## config.mk

```make
export PLATFORM = ihp-sg13g2
export DESIGN_NAME = mul_arbiter
export DESIGN_NICKNAME = d
export VERILOG_FILES = /design/src/rtl/mul_arbiter.sv
export SDC_FILE = /design/constraint.sdc
export NUM_CORES = 1
export LEC_CHECK = 0
export ABC_AREA = 1
export CAP_MARGIN = 20
export CORE_MARGIN = 20
export CORE_UTILIZATION = 23
export DETAILED_ROUTE_END_ITERATION = 16
export DONT_BUFFER_PORTS = 1
export SLEW_MARGIN = 20
export SYNTH_ARGS = -nofsm -noshare
export SYNTH_HDL_FRONTEND = slang
export SYNTH_SLANG_ARGS = --single-unit
```

## constraint.sdc

```tcl
create_clock -name clk -period 3.2 [get_ports clk]
set_clock_uncertainty 0.2 [all_clocks]
set_input_delay 0.32 -clock clk [delete_from_list [all_inputs] [get_ports clk]]
set_output_delay 0.32 -clock clk [all_outputs]
set_load 0.01 [all_outputs]
```

## src/rtl/mul_arbiter.sv

```systemverilog
// Round-robin front end for one shared 32x32 signed pipelined multiplier.
// Grants at most one requester per cycle, registers its operands into the
// multiplier and carries a valid/ID tag alongside the product so the result
// can be steered back to its originator.
module mul_arbiter #(
   parameter int unsigned NREQ        = 4,
   parameter int unsigned MUL_LATENCY = 4,
   parameter int unsigned ID_W        = 2
) (
   input  logic                 clk,
   input  logic                 rst,
   input  logic [NREQ-1:0]      req_valid,
   output logic [NREQ-1:0]      req_ready,
   input  logic [32*NREQ-1:0]   req_a,
   input  logic [32*NREQ-1:0]   req_b,
   output logic [NREQ-1:0]      res_valid,
   output logic [ID_W-1:0]      res_id,
   output logic [63:0]          res_p,
   output logic [31:0]          mul_a,
   output logic [31:0]          mul_b,
   input  logic [63:0]          mul_p,
   output logic                 busy,
   output logic [31:0]          issue_count
);

   logic [ID_W-1:0]  rr_ptr;
   logic [ID_W-1:0]  gnt_idx;
   logic [ID_W-1:0]  cand_id;
   logic             gnt_found;
   logic             transfer;
   int               cand;
   logic [31:0]      sel_a;
   logic [31:0]      sel_b;

   // Tag stage i describes the operation that entered the multiplier i edges ago.
   logic [MUL_LATENCY:0] tag_valid;
   logic [ID_W-1:0]      tag_id [MUL_LATENCY+1];

   // Search rr_ptr+1, rr_ptr+2, ... wrapping at NREQ (not 2^ID_W) for the first valid.
   always_comb begin
      gnt_found = 1'b0;
      gnt_idx   = '0;
      cand      = 0;
      cand_id   = '0;
      for (int k = 1; k <= int'(NREQ); k++) begin
         cand    = (int'(rr_ptr) + k) % int'(NREQ);
         cand_id = cand[ID_W-1:0];
         if (!gnt_found && req_valid[cand_id]) begin
            gnt_found = 1'b1;
            gnt_idx   = cand_id;
         end
      end
   end

   // One-hot ready; suppressed during reset so nothing is accepted then.
   always_comb begin
      req_ready = '0;
      transfer  = gnt_found && !rst;
      if (transfer) begin
         req_ready[gnt_idx] = 1'b1;
      end
      sel_a = req_a[int'(gnt_idx)*32 +: 32];
      sel_b = req_b[int'(gnt_idx)*32 +: 32];
   end

   // Operand register, round-robin pointer and accepted-request counter.
   always_ff @(posedge clk or posedge rst) begin
      if (rst) begin
         mul_a       <= '0;
         mul_b       <= '0;
         rr_ptr      <= ID_W'(NREQ - 1);
         issue_count <= '0;
      end else if (transfer) begin
         mul_a       <= sel_a;
         mul_b       <= sel_b;
         rr_ptr      <= gnt_idx;
         issue_count <= issue_count + 32'd1;
      end
   end

   // Tag pipeline shifts every cycle; the multiplier cannot stall.
   always_ff @(posedge clk or posedge rst) begin
      if (rst) begin
         tag_valid <= '0;
         for (int i = 0; i <= int'(MUL_LATENCY); i++) begin
            tag_id[i] <= '0;
         end
      end else begin
         tag_valid <= {tag_valid[MUL_LATENCY-1:0], transfer};
         tag_id[0] <= gnt_idx;
         for (int i = 1; i <= int'(MUL_LATENCY); i++) begin
            tag_id[i] <= tag_id[i-1];
         end
      end
   end

   // Result steering: last tag stage lines up with the multiplier output.
   always_comb begin
      res_valid = '0;
      for (int i = 0; i < int'(NREQ); i++) begin
         res_valid[i] = tag_valid[MUL_LATENCY] && (tag_id[MUL_LATENCY] == ID_W'(i));
      end
      res_id = tag_id[MUL_LATENCY];
      res_p  = mul_p;
      busy   = |tag_valid;
   end

endmodule

```

==> flow_metrics.env, run 1 <==
export IMPL_n_tap_cell=0
export IMPL_synth_compound_area_frac=0.0579
export IMPL_clockBufferDepth=3
export IMPL_cts_tree="done"
export IMPL_violations="fanout limit"
export IMPL_htreeDepth=5
export IMPL_wl_metal2_um=20200
export IMPL_fin_hold_ws_ns=0.00102
export IMPL_cp_required_ns=3.24
export IMPL_finalCritPeriodShare=0.943
export IMPL_drt_iter0_markers=381
export IMPL_wl_metal4_um=2370
export IMPL_r2r_cells=20
export IMPL_cap_violations=0
export IMPL_start_kind="flop"
export IMPL_max_freq_mhz=331
export IMPL_drv_fanout=1
export IMPL_layout_nets=1430
export IMPL_clkSlewWorstSetupHoldPaths_ns=0.03
export IMPL_syn_nets=1230
export IMPL_status="complete, but fails checks"
export IMPL_ios=497
export IMPL_finalMaxSlewViolations=0
export IMPL_drc=0
export IMPL_synthTopCellsByArea="dfrbpq_1 (45%), nand3_1 (13%), nor2_1 (8.9%)"
export IMPL_core_area_um2=52100
export IMPL_fin_crit_ns=3.02
export IMPL_muxShareOfSynthArea=0
export IMPL_synth_top_area_cell="dfrbpq_1"
export IMPL_stdcell_area_um2=16400
export IMPL_grt_pass1_wl_um=58900
export IMPL_viasPerCell=6.37
export IMPL_synth_simple_area_share=0.371
export IMPL_synth_flop_cell="dfrbpq_1"
export IMPL_grt_ovfl_total=0
export IMPL_relSlewSlack=0.784
export IMPL_num_vias=7113
export IMPL_setup_viol=0
export IMPL_synth_most_common_cell="nand3_1"
export IMPL_final_antenna_net_count=0
export IMPL_diodes=0
export IMPL_cp_end_kind="flop"
export IMPL_crit_path_start="rr_ptr[0]"
export IMPL_firstDrtPassIters=4
export IMPL_root_buffer="buf_8"
export IMPL_wire_per_inst_um=37.1
export IMPL_die_area_um2=73200
export IMPL_worstSetupPathType="reg -> reg"
export IMPL_hold_viol=0
export IMPL_clkLatencyLatePin_ns=0.37
export IMPL_antenna_found_initial=1
export IMPL_num_fill_cells=3390
export IMPL_portBuffers=0
export IMPL_tightest_slew_ns=0.541
export IMPL_worstReg2RegEnd="mul_a[0]"
export IMPL_synth_xor_area_share=0.0273
export IMPL_syn_inst=904
export IMPL_yosys_warnings=1
export IMPL_dp_hpwl_um=31700
export IMPL_synth_seq_area_share=0.453
export IMPL_critPathArrivalTime_ns=3.06
export IMPL_cp_endpoint="mul_a[0]"
export IMPL_die_y_um=270
export IMPL_track_usage=0.0732
export IMPL_first_global_vias=7011
export IMPL_r2r_start="rr_ptr[0]"
export IMPL_netlist_area_um2=12200
export IMPL_dpl_instance_area_um2=11900
export IMPL_rows=60
export IMPL_die_w_um=270
export IMPL_r2r_setup_slack_ns=0.18
export IMPL_grt_max_degree=17
export IMPL_syn_area_per_cell_um2=13.5
export IMPL_wl_um=41500
export IMPL_numCtsBuffers=49
export IMPL_area_delta_synth_final_pct=34.4
export IMPL_ys_seq_elements=113
export IMPL_hp_class="reg -> reg"
export IMPL_cts_sinks=113
export IMPL_path_max_fanout=8
export IMPL_synth_distinct_cells=26
export IMPL_start_util=0.234
export IMPL_synth_top_area_share=0.453
export IMPL_synth_common_cells="nand3_1 (180), nor2_1 (150), dfrbpq_1 (113), nand2_1 (113), buf_1 (98)"
export IMPL_gp_congestion=0.667
export IMPL_synth_comb_area_leader="simple AND/OR/NAND/NOR gates"
export IMPL_final_layout_size_suffix_gt1_frac=0.0707
export IMPL_wl_metal3_um=18800
## sequential cells by signal (all words and copies together) (netlist names)
register,cells
issue_count,32
mul_a,32
mul_b,32
res_id,2
rr_ptr,2
tag_id,8
tag_valid,5
## worst min path at each step
stage | from | endpoint | slack [ns] | cells past startpoint
floorplan | tag_id[2] | res_id[0] | -0.02 | 0
global placement | tag_id[4] | tag_id[2] | -0.02 | 0
detailed placement | tag_id[7] | tag_id[5] | -0.02 | 0
CTS | tag_valid[3] | tag_valid[4] | 0.001 | 0
global route | tag_valid[3] | tag_valid[4] | 0.01 | 0
finish | tag_valid[3] | tag_valid[4] | 0.001 | 0
## repair_timing
| item | 4_1_cts | 5_1_grt |
|---|---|---|
| endpoints found under the setup margin | 0 | 42 |
| setup buffers | 0 | 0 |
| hold buffers | 175 | 0 |
| gates resized for setup | 0 | 9 |
| endpoints found under the hold margin | 70 | 0 |
## cell families after synthesis
kind of cell	count (synthesis)
xor+xnor	23
flops	113
compound gates	78
buf+inv	144
simple gates	546
## per-layer routing
layer   up-vias  share of wire  global-route usage
Metal1     3396              -                   -
Metal2     3344           0.49               0.176
Metal3      365           0.45               0.117
Metal4        8          0.057             0.00586
Metal5        -         0.0014                   0
## placed cells by master, fill, tap and decap left out
cell type | synthesis | routed
nor2b_1 | 69 | 69
o21ai_1 | 2 | 2
and2_1 | 1 | 1
buf_1 | 98 | 85
buf_8 | 1 | 33
nand2_1 | 113 | 112
buf_16 | 0 | 16
nand3_1 | 180 | 180
nor2_1 | 150 | 150
xor2_1 | 9 | 9
inv_8 | 1 | 1
dlygate4sd3_1 | 0 | 175
buf_4 | 6 | 1
nor3_1 | 9 | 9
a21oi_1 | 76 | 76
and3_1 | 1 | 1
nand2_2 | 10 | 11
nand2b_1 | 1 | 1
nand4_1 | 4 | 4
xnor2_1 | 14 | 14
nor4_1 | 2 | 2
nor3_2 | 2 | 2
nor2_2 | 3 | 3
inv_2 | 1 | 2
inv_1 | 21 | 35
buf_2 | 16 | 9
nand3b_1 | 1 | 1
dfrbpq_1 | 113 | 112
dfrbpq_2 | 0 | 1
## final cells by class
type                            count  area, um2  share of cell area
Inverter                           23        142             0.00862
Clock inverter                     15       81.6             0.00497
Clock buffer                       49       1500              0.0916
Timing Repair Buffer              270       3570               0.218
Multi-Input combinational cell    647       5580               0.340
Sequential cell                   113       5540               0.337
## metrics by stage
stage | std cells | TNS (ns) | utilization | setup WS [ns]
global route | 1117 | -0.0199 | 0.315 | -0.0173
finish | 1117 | 0 | 0.315 | 0.183
global placement | 878 | 0 | 0.229 | 0.596
CTS | 1117 | 0 | 0.314 | 0.0173
floorplan | 904 | 0 | - | 0.710
detailed placement | 878 | 0 | 0.229 | 0.524
## worst max-delay path, stage by stage (launching register included)
cell           delay (ns)
dfrbpq_2             0.26
inv_8                0.05
nand2_2              0.04
nand2_2              0.06
nor2_2               0.07
inv_1                0.06
nor2_1               0.08
nand2_1              0.09
nor2_1               0.10
inv_1                0.06
nand2_2              0.12
buf_1                0.18
buf_1                0.20
buf_2                0.16
buf_1                0.17
nand3_1              0.13
nand3_1              0.06
dlygate4sd3_1        0.37
nor2b_1              0.03
dlygate4sd3_1        0.37
nor2_1               0.05
Power of run 1 is not shown: default switching activity piles up to over one toggle a cycle in this logic, so the estimate is an artifact.
==> run 2, diff against run 1 <==
CORE_ASPECT_RATIO = 0.5   (was not set)
REMOVE_ABC_BUFFERS = 1   (was not set)
SLEW_MARGIN = not set   (was 20)
==> run 2 against run 1 <==
The run still ends with fanout limit unresolved; register-to-register slack gained 0.46 ns; setup slack gained 0.46 ns; critical path depth fell by 5; critical endpoint is now mul_b[8]; largest cell class unchanged.
==> flow_metrics.env, run 2 (same netlist as run 1, synthesis figures left out) <==
export IMPL_hold_viol=0
export IMPL_cts_hold_buf=8
export IMPL_wl_metal2_um=23600
export IMPL_grt_pass1_wl_um=67200
export IMPL_drv_fanout=1
export IMPL_cts_sinks=113
export IMPL_worstSetupPathType="reg -> reg"
export IMPL_violations="fanout limit"
export IMPL_layout_nets=1263
export IMPL_cap_violations=0
export IMPL_seqCellArea_um2=5540
export IMPL_tightest_slew_ns=0.365
export IMPL_root_buffer="buf_16"
export IMPL_num_fill_cells=3466
export IMPL_diodes=0
export IMPL_dp_cells=877
export IMPL_hp_class="reg -> reg"
export IMPL_die_y_um=203
export IMPL_gp_congestion=0.503
export IMPL_area_delta_synth_final_pct=17.8
export IMPL_fin_hold_ws_ns=0.00355
export IMPL_portBuffers=0
export IMPL_utilization=0.279
export IMPL_htreeDepth=5
export IMPL_num_vias=6551
export IMPL_clkSlewWorstSetupHoldPaths_ns=0.02
export IMPL_final_cell_mix="nand3_1 (180), nor2_1 (150), nand2_1 (113), dfrbpq_1 (113), buf_1 (88)"
export IMPL_wl_um=50400
export IMPL_dp_hpwl_um=43600
export IMPL_drt_iter0_markers=340
export IMPL_cts_setup_buffers=0
export IMPL_wl_metal3_um=19300
export IMPL_dp_slack_ns=0.670
export IMPL_die_w_um=366
export IMPL_critPathArrivalTime_ns=2.51
export IMPL_finalCritPeriodShare=0.799
export IMPL_path_max_fanout=8
export IMPL_cp_required_ns=3.15
export IMPL_grt_setup_unrepaired="false"
export IMPL_cts_resized=0
export IMPL_cts_tree="done"
export IMPL_core_area_um2=51700
export IMPL_final_layout_size_suffix_gt1_frac=0.0758
export IMPL_cp_end_kind="flop"
export IMPL_max_freq_mhz=391
export IMPL_track_usage=0.0873
export IMPL_worst_slack_ns=0.642
export IMPL_firstDrtPassIters=5
export IMPL_grt_max_degree=17
export IMPL_antenna_found_initial=0
export IMPL_setup_viol=0
export IMPL_die_area_um2=74300
export IMPL_wire_per_inst_um=53.0
export IMPL_grt_ovfl_total=0
export IMPL_first_global_vias=6584
export IMPL_final_antenna_net_count=0
export IMPL_n_tap_cell=0
export IMPL_ios=497
export IMPL_drc=0
export IMPL_status="complete, but fails checks"
export IMPL_rows=42
export IMPL_start_kind="flop"
export IMPL_clockBufferDepth=3
export IMPL_relSlewSlack=0.854
export IMPL_clkLatencyLatePin_ns=0.29
export IMPL_numCtsBuffers=49
export IMPL_multi_input_area_um2=5570
export IMPL_r2r_setup_slack_ns=0.64
export IMPL_viasPerCell=6.90
export IMPL_start_util=0.236
export IMPL_reg_top3="issue_count: 32 flops, mul_a: 32 flops, mul_b: 32 flops"
export IMPL_wl_metal4_um=1990
export IMPL_fin_crit_ns=2.56
export IMPL_final_common_cell="nand3_1"
export IMPL_finalMaxSlewViolations=0
export IMPL_final_cells=950
-- run 2: cell types whose count changed in the layout (fill, tap and decap cells not counted), sizes merged --
cell | before | now
buf | 144 | 143
dlygate4sd3 | 175 | 9
-- run 2: worst max-delay path, cell delays in order (launching register included) --
cell,delay [ns]
dfrbpq_1,0.32
nand2_2,0.10
a21oi_1,0.14
nor2b_1,0.09
nand3_1,0.05
nand2_1,0.07
nand2_1,0.04
nand2_1,0.16
buf_2,0.17
nor2_1,0.28
buf_1,0.21
buf_1,0.17
buf_1,0.19
a21oi_1,0.09
nor2b_1,0.09
nor2_1,0.06
-- run 2: layer usage --
metal / track usage / share of wire / vias to the layer above
Metal1: - / - / 3071
Metal2: 0.191 / 0.47 / 3083
Metal3: 0.124 / 0.38 / 355
Metal4: 0.00244 / 0.039 / 42
Metal5: 0.0348 / 0.11 / -
-- run 2: worst paths after layout --
path	start	endpoint	cells past startpoint
worst min register to register	tag_valid[1]	tag_valid[2]	0
min in group asynchronous	rst	issue_count[4]	2
max in group asynchronous	rst	mul_a[30]	8
worst min-delay path	tag_valid[1]	tag_valid[2]	0
worst max register to register	rr_ptr[0]	mul_b[8]	15
worst max-delay path	rr_ptr[0]	mul_b[8]	15
-- run 2: layout make-up --
class / instances / area share
multi-input cells: 647 / 0.387
clock inverters: 15 / 0.00567
clock buffers: 49 / 0.154
inverters: 23 / 0.00971
repair buffers: 103 / 0.0584
flip-flops and latches: 113 / 0.385
-- run 2: metrics by stage --
stage	instance area [um2]	setup TNS [ns]
final	14400	0
after global placement	11900	0
after global routing	14400	0
after detailed placement	11900	0
after floorplan	11200	-221.91
after CTS	14400	0
Power of run 2 is left out for the same reason.
